[src/rtl/updown_load_counter_if.sv]
// Command/status bundle for updown_load_counter.
// Latency: not applicable (wires only).
// Backpressure: none; commands are sampled every cycle.
//
// Signals:
//   load, up, down : command requests (driven by master)
//   in             : load value, WIDTH bits (driven by master)
//   count          : registered count, WIDTH bits (driven by slave)
//   high, low      : count-at-max / count-at-zero decodes (driven by slave)
interface updown_load_counter_if #(
  parameter int WIDTH = 4
);
  logic             load;
  logic             up;
  logic             down;
  logic [WIDTH-1:0] in;
  logic [WIDTH-1:0] count;
  logic             high;
  logic             low;

  // Command source side.
  modport master (
    output load, up, down, in,
    input  count, high, low
  );

  // Counter side.
  modport slave (
    input  load, up, down, in,
    output count, high, low
  );
endinterface

[src/rtl/updown_load_counter.sv]
// Loadable up/down counter with at-max / at-zero flags.
// Latency: 1 cycle; a command sampled at a rising edge is visible right after it.
// Backpressure: none; one command accepted every cycle.
//
// Ports:
//   clk   : sole clock, rising edge
//   rst   : asynchronous, active-low reset (count forced to 0)
//   intf  : updown_load_counter_if.slave (load/up/down/in in, count/high/low out)
//
// Build option: define COUNTER_WRAP_EN to make increment at max wrap to 0 and
// decrement at 0 wrap to max instead of saturating.
module updown_load_counter #(
  parameter int WIDTH = 4
) (
  input  logic                     clk,
  input  logic                     rst,
  updown_load_counter_if.slave     intf
);

  localparam logic [WIDTH-1:0] CNT_MAX  = '1;
  localparam logic [WIDTH-1:0] CNT_ZERO = '0;
  localparam logic [WIDTH-1:0] CNT_ONE  = WIDTH'(1);

  logic [WIDTH-1:0] count_q;
  logic [WIDTH-1:0] count_d;
  logic             at_max;
  logic             at_min;

  // Flags decode only the register, so input activity cannot glitch them.
  assign at_max = (count_q == CNT_MAX);
  assign at_min = (count_q == CNT_ZERO);

  // Next-count selection: load wins, then a lone up or a lone down;
  // up together with down, or no request, holds.
  always_comb begin
    count_d = count_q;
    if (intf.load) begin
      count_d = intf.in;
    end else if (intf.up && !intf.down) begin
`ifdef COUNTER_WRAP_EN
      count_d = count_q + CNT_ONE;
`else
      if (!at_max) begin
        count_d = count_q + CNT_ONE;
      end
`endif
    end else if (intf.down && !intf.up) begin
`ifdef COUNTER_WRAP_EN
      count_d = count_q - CNT_ONE;
`else
      if (!at_min) begin
        count_d = count_q - CNT_ONE;
      end
`endif
    end
  end

  always_ff @(posedge clk or negedge rst) begin
    if (!rst) begin
      count_q <= CNT_ZERO;
    end else begin
      count_q <= count_d;
    end
  end

  assign intf.count = count_q;
  assign intf.high  = at_max;
  assign intf.low   = at_min;

endmodule

[src/flat_wrapper.sv]
// flat-port wrapper written by rule: the top's interface ports become plain ports
module updown_load_counter_flat 
#(
  parameter int WIDTH = 4
)
  (clk, rst, intf_load, intf_up, intf_down, intf_in, intf_count, intf_high, intf_low);
  updown_load_counter_if #(.WIDTH(WIDTH)) intf_i ();
  input  logic clk;
  input  logic rst;
  input wire logic [$bits(intf_i.load)-1:0] intf_load;
  input wire logic [$bits(intf_i.up)-1:0] intf_up;
  input wire logic [$bits(intf_i.down)-1:0] intf_down;
  input wire logic [$bits(intf_i.in)-1:0] intf_in;
  output wire logic [$bits(intf_i.count)-1:0] intf_count;
  output wire logic [$bits(intf_i.high)-1:0] intf_high;
  output wire logic [$bits(intf_i.low)-1:0] intf_low;
  assign intf_i.load = intf_load;
  assign intf_i.up = intf_up;
  assign intf_i.down = intf_down;
  assign intf_i.in = intf_in;
  assign intf_count = intf_i.count;
  assign intf_high = intf_i.high;
  assign intf_low = intf_i.low;
  updown_load_counter #(.WIDTH(WIDTH)) u_core (.clk(clk), .rst(rst), .intf(intf_i));
endmodule
[config.mk]
export PLATFORM = ihp-sg13g2
export DESIGN_NAME = updown_load_counter_flat
export DESIGN_NICKNAME = d
export VERILOG_FILES = /design/src/rtl/updown_load_counter_if.sv /design/src/rtl/updown_load_counter.sv /design/src/flat_wrapper.sv
export SDC_FILE = /design/constraint.sdc
export NUM_CORES = 1
export LEC_CHECK = 0
export BUFFER_PORTS_ARGS = -buffer_cell sg13g2_buf_2
export CAP_MARGIN = 20
export CORE_AREA = 18 18 81 84
export CTS_BUF_LIST = sg13g2_buf_8
export DETAILED_ROUTE_END_ITERATION = 8
export DIE_AREA = 0 0 99 102
export PLACE_DENSITY_LB_ADDON = 0.05
export SYNTH_ARGS = -nofsm -noshare
export SYNTH_HDL_FRONTEND = slang
export SYNTH_SLANG_ARGS = --single-unit
export TNS_END_PERCENT = 1
[constraint.sdc]
create_clock -name clk -period 3.2 [get_ports clk]
set_clock_uncertainty 0.2 [all_clocks]
set_input_delay 0.32 -clock clk [delete_from_list [all_inputs] [get_ports clk]]
set_output_delay 0.32 -clock clk [all_outputs]
set_load 0.005 [all_outputs]
After elaboration in Yosys (flattened, before gate mapping)
Cells that the tools add are included.
{ "totals": {"ff_bits": 4, "in_bits": 9, "elab_cells": 18} }
{ "classes": {"n_addsub": 2, "n_eq_ne": 3, "mux": 5, "reduce_logical": 7} }
{ "op_table": {"columns": ["operator", "n"], "rows": [
  ["$mux 4", 5],
  ["$ne 3x3->1 const B", 2],
  ["$add 4x1->4 const B", 1],
  ["$eq 4x4->1 const B", 1],
  ["$logic_not 4->1", 1],
  ["$sub 4x1->4 const B", 1],
  ["$reduce_and 3->1", 1],
  ["$reduce_bool 3->1", 1],
  ["$logic_and 1x1->1", 2],
  ["$logic_not 1->1", 2]
]} }

Longest topological paths before layout
Gate-level depths: netlist of run 1.
{ "depth": {"word_depth": 5, "mapped_depth": 6} }

Least setup slack after synthesis of run 1
Ideal clock, no wire load.
{ "synth_timing": {"path_type": "input-to-reg", "from": "input port intf_up", "to": "register u_core.count_q[1], in the netlist u_core.intf.count[1]", "arrival_ns": 0.873, "t_required_ns": 2.883, "slack_ns": 2.010, "cell_stages": 5, "path_buffers": 0, "cell_sequence": "nor2b_2 -> and2_2 -> a21o_1 -> a221oi_1 -> mux2_1"} }
{ "synth_via": {"elab_chain_cells": 4, "elab_cells_between_ends": 9, "classes_between": "eq/ne (2); mux (2); reduce/logical (5)"} }
{ "synth_lines": {"columns": ["item", "line_no", "text"], "rows": [
  ["start, declared", "flat_wrapper.sv:11", "input wire logic [$bits(intf_i.up)-1:0] intf_up;"],
  ["$logic_not 1->1", "updown_load_counter.sv:47", "end else if (intf.down && !intf.up) begin"],
  ["$logic_and 1x1->1", "updown_load_counter.sv:47", null],
  ["$reduce_bool 3->1 (no line)", null, null],
  ["$reduce_and 3->1 (no line)", null, null],
  ["end signal, assigned", "updown_load_counter.sv:62", "count_q <= count_d;"],
  ["end, declared", "updown_load_counter.sv:24", "logic [WIDTH-1:0] count_q;"]
]} }
Several ways; a longest one is shown, not always the timed one.
A chain may end at the register's enable or synchronous reset.

Worst setup path in the final report of run 1
{ "layout_timing": {"from": "register u_core.count_q[1], in the netlist u_core.intf.count[1]", "to": "output port intf_high"} }
{ "layout_via": {"elab_chain_cells": 1} }
{ "layout_lines": {"columns": ["item", "line_no", "text"], "rows": [
  ["$eq 4x4->1", "updown_load_counter.sv:30", "assign at_max = (count_q == CNT_MAX);"],
  ["end, declared", "flat_wrapper.sv:15", "output wire logic [$bits(intf_i.high)-1:0] intf_high;"]
]} }
No other way between the ends.

==> results_dict.tcl, run 1 <==
set metrics [dict create \
    power_frac_clock_pct 40.7 \
    p_leak_nw 200.6 \
    avgSynthCellArea_sq_um 13.24 \
    wl_per_cell_um 24.77 \
    clock-root-buffer "buf_8" \
    portBuffers 14 \
    fanout_violations 0 \
    die_h_um 102 \
    yosysWarningCount 1 \
    crit_required_ns 2.68 \
    worst_slew_pin_slew_ns 0.1961 \
    ys_seq_area_share_pct 31.49 \
    setup_viol 0 \
    finalHoldViolations 0 \
    drt-initial-drc-count 35 \
    insertion_delay_ns 0.12 \
    p_total_mw 0.2131 \
    max_cap_violations 0 \
    die_w_um 99 \
    grt_antenna_before_repair 0 \
    post_cts_resized 0 \
    nFillCells 306 \
    cts.path.max_buffers 2 \
    grt_pass1_wl_um 2678 \
    cts_tree "built" \
    io_pins 15 \
    timing.rr.start "u_core.intf.count[0]$_DFFE_PN0P_" \
    p_int_mw 0.1649 \
    slew_viol_final 0 \
    critPathLaunchType "flip-flop" \
    synth_largest_area_cell "dfrbpq_1" \
    syn_nets 56 \
    dieArea_sq_um 10100 \
    fmax_mhz 745.4 \
    finalSetupTns_ns 0 \
    irDropWorstVdd_mv 0.7988 \
    postRouteAntennaNets 0 \
    p_seq_share_pct 37.4 \
    clkSlewWorstSetupHoldPaths_ns 0.02 \
    hp-class "input pin to flip-flop" \
    path_cells "buf_1 -> nand2_1 -> nor3_1 -> buf_2" \
    track_usage_pct 2.639 \
    worst_hold_path.num_cells 3 \
    r2r_slack_ns 2.02 \
    reg2reg_depth 5 \
    htree_levels 1 \
    tap-cell-count 0 \
    fin_crit_sh_pct 41.93 \
    n_antenna_cell 0 \
    dpl_cell_area_sq_um 740.3 \
    cp_slowest_stage_delay_ns 0.22 \
    hold_ws_ns 0.1675 \
    status "finished clean" \
    end_kind "primary output" \
    syn_area_sq_um 622.3 \
    syn_to_final_growth_pct 30.32 \
    grt_pass1_vias 400 \
    switching_share_pct 22.54 \
    min_period_ns 1.342 \
    setup_slack_ns 1.858 \
    rsz0062_at_grt "no" \
    core_sq_um 4010 \
    final_area_sq_um 811.0 \
    finalWirelength_um 1635 \
    grt-ovfl-total 0 \
    critPathKind "flip-flop to primary output" \
    cts_buffers 3 \
    power_density_nw_per_um2 262.8 \
    ys_types 19 \
    critPathMaxFanout 6 \
    synthTopCellsByArea "dfrbpq_1 (31%), a21o_1 (8.2%), a21oi_1 (7.3%)" \
    cts_hold_buf 0 \
    pre_cts_slack_ns 1.877 \
    first_pass_iters 2 \
    rows 17 \
    drive_gt1_share_pct 28.79 \
    p_comb_share_pct 21.9 \
    min_from "intf_in[2]" \
    power.switching_mw 0.04805 \
    start_util_pct 15.52 \
    gp_congestion 0.4665 \
    grt_max_degree 9 \
    final_nets 77 \
    largest_register_ffs 4 \
    syn_inst 47 \
    worstPathArrival_ns 0.82 \
    ys_ff_latch 4 \
    cts_setup_buffers 0 \
    critPathSlowestCell "dfrbpq_1" \
    hold_end "u_core.intf.count[2]$_DFFE_PN0P_" \
    synth.top_cell.area_share_pct 31.49 \
    clkSinkCount 4 \
    num_vias 371 \
    via_per_inst 5.621 \
    slew_headroom_pct 92.18 \
    reg2reg_to "u_core.intf.count[1]$_DFFE_PN0P_" \
    drcViolationCount 0 \
]
[worst max path at each step]
stage,cells past startpoint,to,from
finish,4,intf_high,u_core.intf.count[1]$_DFFE_PN0P_
detailed placement,6,u_core.intf.count[1]$_DFFE_PN0P_,intf_up
global route,4,intf_high,u_core.intf.count[1]$_DFFE_PN0P_
global placement,6,u_core.intf.count[1]$_DFFE_PN0P_,intf_up
floorplan,5,u_core.intf.count[1]$_DFFE_PN0P_,intf_up
CTS,4,intf_high,u_core.intf.count[1]$_DFFE_PN0P_
[layout make-up]
| cell class | count | area (sq um) | share of cell area (%) |
|---|---|---|---|
| multi-input combinational | 36 | 361.1 | 44.52 |
| inverter | 5 | 27.22 | 3.356 |
| sequential | 4 | 196.0 | 24.16 |
| timing repair buffer | 18 | 156.0 | 19.24 |
| clock buffer | 3 | 70.76 | 8.725 |
[worst max-delay path, delay by kind of cell (launching register included)]
kind	cells	cell delay, ns
DFF	1	0.22
and+or+nand+nor	2	0.22
buffers and inverters	2	0.25
[synthesized netlist by cell type]
cell type  number
a21o_1          4
and2_2          1
nor2b_1         1
dfrbpq_1        4
mux2_1          1
a221oi_1        2
buf_8           1
o21ai_1         5
nand3_1         1
nor2b_2         1
inv_1           5
nand2b_1        1
nand4_1         1
a21oi_1         5
nor4_1          2
nor3_1          5
nor2_1          3
buf_4           1
nand2_1         3
[per-stage QoR]
step                      utilization (%)  std cells
after floorplan                         -         47
after global placement              18.46         63
after detailed placement            18.46         63
after CTS                           20.23         66
after global routing                20.23         66
final                               20.23         66
[metal layers]
| layer | track usage (%) | vias up | routed length (um) |
|---|---|---|---|
| Metal1 | - | 210 | - |
| Metal2 | 6.676 | 159 | 884 |
| Metal3 | 4.125 | 2 | 745 |
| Metal4 | 0 | 0 | 4 |
| Metal5 | 0 | - | 0 |
[power by group through the flow]
stage / Combinational [mW] / Sequential, mW / Clock (mW)
after floorplan: 0.0302 / 0.0814 / 0
after global placement: 0.0502 / 0.0807 / 0
after detailed placement: 0.0476 / 0.0803 / 0
after CTS: 0.0479 / 0.0800 / 0.0881
after global routing: 0.0554 / 0.0812 / 0.0919
final: 0.0468 / 0.0796 / 0.0868
[kinds of logic after synthesis]
logic type,Yosys count,share of synthesized area (%)
flip-flops,4,31.49
buffers and inverters,7,10.50
AO/OA/AOI/OAI,16,27.41
AND/OR/NAND/NOR,19,27.70
multiplexers,1,2.915
[layout by cell type, fill, tap and decap left out, types with 2 or more instances in the layout]
| cell type | synthesis | final |
|---|---|---|
| nor4_1 | 2 | 2 |
| buf_2 | 0 | 14 |
| a21o_1 | 4 | 4 |
| nor3_1 | 5 | 5 |
| a21oi_1 | 5 | 5 |
| o21ai_1 | 5 | 5 |
| inv_1 | 5 | 5 |
| nand2_1 | 3 | 3 |
| buf_1 | 0 | 4 |
| buf_8 | 1 | 3 |
| a221oi_1 | 2 | 2 |
| dfrbpq_1 | 4 | 4 |
| nor2_1 | 3 | 3 |
No activity file was read; power rests on OpenSTA's default activity.
==> run 2: changes to the inputs <==
==> constraint.sdc (replaced) <==
create_clock -name clk -period 1.2 [get_ports clk]
set_clock_uncertainty 0.2 [all_clocks]
set_input_delay 0.12 -clock clk [delete_from_list [all_inputs] [get_ports clk]]
set_output_delay 0.12 -clock clk [all_outputs]
set_load 0.005 [all_outputs]
==> results_dict.tcl, run 2 (same netlist as run 1, synthesis figures left out) <==
set metrics [dict create \
    critical-path-top-delay-family "buffers and inverters" \
    slew_viol_final 0 \
    portBuffers 14 \
    cp_slowest_stage_delay_ns 0.24 \
    wl_metal3_um 757 \
    power_density_nw_per_um2 658.5 \
    clock-root-buffer "buf_8" \
    grtUsagemetal2_pct 6.582 \
    rows 17 \
    p_leak_nw 197.6 \
    hold_ws_ns 0.001902 \
    irDropWorstVdd_mv 2.328 \
    tap-cell-count 0 \
    finalNonFillerCells 71 \
    nFillCells 304 \
    metal3_usage_pct 3.865 \
    dp_hpwl_um 1417 \
    via_per_inst 5.451 \
    mostFrequentLayoutCells "buf_2 (14), buf_1 (6)" \
    drcViolationCount 0 \
    fmax_mhz 913.5 \
    drive_gt1_share_pct 26.76 \
    min_period_ns 1.095 \
    reg2reg_depth 4 \
    wl_metal4_um 26 \
    io_pins 15 \
    critPathCapture "intf_high" \
    track_usage_pct 2.545 \
    worstPathArrival_ns 0.77 \
    drt-initial-drc-count 19 \
    fanout_violations 0 \
    finalHoldViolations 0 \
    cp.depth 4 \
    hp-class "input pin to flip-flop" \
    postRouteAntennaNets 0 \
    grt_pass1_vias 411 \
    grt_pass1_wl_um 2664 \
    critPathKind "flip-flop to primary output" \
    n_antenna_cell 0 \
    cts_buffers 3 \
    clkSlewWorstSetupHoldPaths_ns 0.02 \
    placedCellCount 65 \
    first_pass_iters 4 \
    path_cells "buf_1 -> inv_1 -> nor3_1 -> buf_2" \
    final_nets 82 \
    post_cts_resized 0 \
    gp_congestion 0.4709 \
    grt_antenna_before_repair 0 \
    critPathSlowestCell "dfrbpq_1" \
    setup_viol 0 \
    die_h_um 102 \
    r2r_slack_ns 0.12 \
    critPathLaunchType "flip-flop" \
    wl_metal2_um 887 \
    slew_headroom_pct 93.75 \
    timing.rr.start "u_core.intf.count[0]$_DFFE_PN0P_" \
    grt-ovfl-total 0 \
    cts.path.max_buffers 2 \
    insertion_delay_ns 0.12 \
    critPathBufInv 3 \
    finalSetupTns_ns 0 \
    die_w_um 99 \
    dieArea_sq_um 10100 \
    end_kind "primary output" \
    syn_to_final_growth_pct 40.52 \
    max_cap_violations 0 \
    status "finished clean" \
    rsz0062_at_grt "no" \
    clkSinkCount 4 \
    fin_crit_sh_pct 91.22 \
    grt_max_degree 9 \
    cts_tree "built" \
    reg2reg_to "u_core.intf.count[1]$_DFFE_PN0P_" \
    htree_levels 1 \
    crit_required_ns 0.88 \
    top_usage_layer "Metal2" \
    start_util_pct 15.52 \
    finalWirelength_um 1670 \
    num_vias 387 \
    wl_per_cell_um 23.52 \
    critPathLaunch "u_core.intf.count[0]$_DFFE_PN0P_" \
    critPathMaxFanout 8 \
    cts_setup_buffers 0 \
    final_common_cell "buf_2" \
    metal4_usage_pct 0 \
    largest_register_ffs 4 \
    worst_slew_pin_slew_ns 0.1567 \
    core_sq_um 4010 \
]
## run 2: cell types whose count changed in the layout (fill, tap and decap cells not counted)
cell | previous run | this run
dlygate4sd3_1 | 0 | 3
buf_1 | 4 | 6
## run 2: repair_timing
action / in CTS / in global routing
hold buffers: 3 / 0
setup endpoints to repair: 0 / 0
endpoints found under the hold margin: 3 / 0
## run 2: cell type report
class,instances,area (sq um),share of cell area [%]
multi-input combinational,36,361.1,41.29
timing repair buffer,23,219.5,25.10
sequential,4,196.0,22.41
clock buffer,3,70.76,8.091
inverter,5,27.22,3.112
## run 2: per-stage QoR
stage	worst slack (ns)	cell area (sq um)	util (%)	total power, mW
finish	0.1053	874.5	21.81	0.5759
global route	0.02800	874.5	21.81	0.6039
CTS	0.07885	874.5	21.81	0.5815
detailed placement	0.04171	754.8	18.82	0.3466
global placement	0.001186	754.8	18.82	0.3533
floorplan	0.1635	622.3	-	0.2977
## run 2: routing by layer
layer	part of all wire (%)	vias to the layer above
Metal5	0	-
Metal4	1.6	0
Metal3	45	7
Metal2	53	159
Metal1	-	221
## run 2: power breakdown
part           switching, mW  internal, mW
sequential            0.0246         0.202
clock                 0.0443         0.183
combinational         0.0594        0.0629
## run 2: how the worst min path moves through the flow
stage,start,endpoint,slack (ns),depth (start not counted)
finish,intf_in[3],u_core.intf.count[3]$_DFFE_PN0P_,0.002,2
global placement,intf_in[2],u_core.intf.count[2]$_DFFE_PN0P_,0.09,3
floorplan,intf_load,u_core.intf.count[2]$_DFFE_PN0P_,-0.002,1
CTS,intf_in[3],u_core.intf.count[3]$_DFFE_PN0P_,0.0008,2
global route,intf_in[3],u_core.intf.count[3]$_DFFE_PN0P_,0.007,2
detailed placement,intf_in[2],u_core.intf.count[2]$_DFFE_PN0P_,0.09,3
## run 2: worst reg2reg max path, stage delays in order, from the launching register on
cell and delay [ns]:
dfrbpq_1 0.22, and2_2 0.14, a21o_1 0.12, a221oi_1 0.15, mux2_1 0.13
==> run 3: changes to the inputs <==
--- a/config.mk
+++ b/config.mk
@@ -7,11 +7,15 @@
 export LEC_CHECK = 0
 export BUFFER_PORTS_ARGS = -buffer_cell sg13g2_buf_2
 export CAP_MARGIN = 20
+export CELL_PAD_IN_SITES_DETAIL_PLACEMENT = 0
+export CELL_PAD_IN_SITES_GLOBAL_PLACEMENT = 1
 export CORE_AREA = 18 18 81 84
 export CTS_BUF_LIST = sg13g2_buf_8
 export DETAILED_ROUTE_END_ITERATION = 8
 export DIE_AREA = 0 0 99 102
 export PLACE_DENSITY_LB_ADDON = 0.05
+export REMOVE_ABC_BUFFERS = 1
+export SKIP_CTS_REPAIR_TIMING = 1
 export SYNTH_ARGS = -nofsm -noshare
 export SYNTH_HDL_FRONTEND = slang
 export SYNTH_SLANG_ARGS = --single-unit
==> results_dict.tcl, run 3 (same netlist as run 1, synthesis figures left out) <==
set metrics [dict create \
    dieArea_sq_um 10100 \
    power_density_nw_per_um2 669.1 \
    cp_slowest_stage_delay_ns 0.25 \
    final_nets 82 \
    crit_required_ns 0.88 \
    slew_headroom_pct 92.99 \
    critPathMaxFanout 8 \
    syn_to_final_growth_pct 39.07 \
    postRouteAntennaNets 0 \
    num_vias 408 \
    finalNonFillerCells 71 \
    critPathSlowestCell "dfrbpq_1" \
    grt_pass1_vias 411 \
    p_seq_share_pct 38.7 \
    power.switching_mw 0.1325 \
    io_pins 15 \
    r2r_slack_ns 0.12 \
    max_cap_violations 0 \
    status "finished with violations" \
    wl_per_cell_um 23.42 \
    rsz0062_at_grt "no" \
    critPathKind "flip-flop to primary output" \
    drive_gt1_share_pct 26.76 \
    cts_tree "built" \
    slew_viol_final 0 \
    fmax_mhz 913.0 \
    placedCellCount 66 \
    critical-path-top-delay-family "flip-flops" \
    via_per_inst 5.746 \
    grt_pass1_wl_um 2592 \
    core_sq_um 4010 \
    setup_viol 0 \
    end_kind "primary output" \
    finalWirelength_um 1663 \
    final_common_cell "buf_2" \
    track_usage_pct 2.482 \
    cts_buffers 3 \
    rows 17 \
    grt-ovfl-total 0 \
    finalSetupTns_ns 0 \
    mostFrequentLayoutCells "buf_2 (14), buf_1 (7)" \
    p_comb_share_pct 21.1 \
    fanout_violations 0 \
    die_h_um 102 \
    gp_congestion 0.4843 \
    p_int_mw 0.4464 \
    fin_crit_sh_pct 91.28 \
    tap-cell-count 0 \
    start_util_pct 15.52 \
    grt_antenna_before_repair 0 \
    worstPathArrival_ns 0.78 \
    violations "hold timing" \
    htree_levels 1 \
    drt-initial-drc-count 20 \
    grt_max_degree 9 \
    first_pass_iters 4 \
    critPathLaunchType "flip-flop" \
    power_frac_clock_pct 40.2 \
    critPathBufInv 2 \
    clock-root-buffer "buf_8" \
    worst_slew_pin_slew_ns 0.1757 \
    hold_ws_ns -0.006010 \
    irDropWorstVdd_mv 2.810 \
    die_w_um 99 \
    switching_share_pct 22.89 \
    insertion_delay_ns 0.12 \
    min_period_ns 1.095 \
    n_antenna_cell 0 \
    finalHoldViolations 2 \
    largest_register_ffs 4 \
    portBuffers 14 \
    hp-class "input pin to flip-flop" \
    p_leak_nw 198.1 \
    path_cells "nand2_1 -> buf_1 -> nor3_1 -> buf_2" \
    drcViolationCount 0 \
    dp_hpwl_um 1402 \
    cts.path.max_buffers 2 \
    clkSinkCount 4 \
    clkSlewWorstSetupHoldPaths_ns 0.02 \
]
[run 3: path summary, 6_finish.rpt]
path                                                  start                               end  cells past startpoint
setup / recovery           u_core.intf.count[2]$_DFFE_PN0P_                         intf_high                      4
hold / removal                                   intf_in[1]  u_core.intf.count[1]$_DFFE_PN0P_                      2
setup reg to reg           u_core.intf.count[0]$_DFFE_PN0P_  u_core.intf.count[1]$_DFFE_PN0P_                      5
hold reg to reg            u_core.intf.count[0]$_DFFE_PN0P_  u_core.intf.count[2]$_DFFE_PN0P_                      3
max in group asynchronous                               rst  u_core.intf.count[1]$_DFFE_PN0P_                      1
min in group asynchronous                               rst  u_core.intf.count[2]$_DFFE_PN0P_                      1
[run 3: power groups by stage]
stage / Clock (mW) / Combinational (mW) / Sequential (mW)
global placement: 0 / 0.128 / 0.228
floorplan: 0 / 0.0564 / 0.224
finish: 0.233 / 0.122 / 0.224
global route: 0.241 / 0.139 / 0.227
detailed placement: 0 / 0.121 / 0.225
CTS: 0.233 / 0.122 / 0.225
[run 3: metal layers]
metal	track usage [%]	vias up	wire length (um)
Metal5	0	-	0
Metal4	0	0	28
Metal3	3.828	6	747
Metal2	6.347	183	886
Metal1	-	219	-
[run 3: cell type report]
class                           count  area, sq um
Clock buffer                        3        70.76
Fill cell                         301         3144
Inverter                            5        27.22
Multi-Input combinational cell     36        361.1
Sequential cell                     4        196.0
Timing Repair Buffer               23        210.5
[run 3: stage by stage]
step | cell area, sq um | power (mW) | util, % | setup slack [ns]
global route | 865.5 | 0.6064 | 21.58 | 0.03443
global placement | 762.0 | 0.3561 | 19.00 | 0.04658
finish | 865.5 | 0.5791 | 21.58 | 0.1047
CTS | 832.8 | 0.5794 | 20.77 | 0.08772
floorplan | 584.2 | 0.2807 | - | 0.1647
detailed placement | 762.0 | 0.3464 | 19.00 | 0.07068
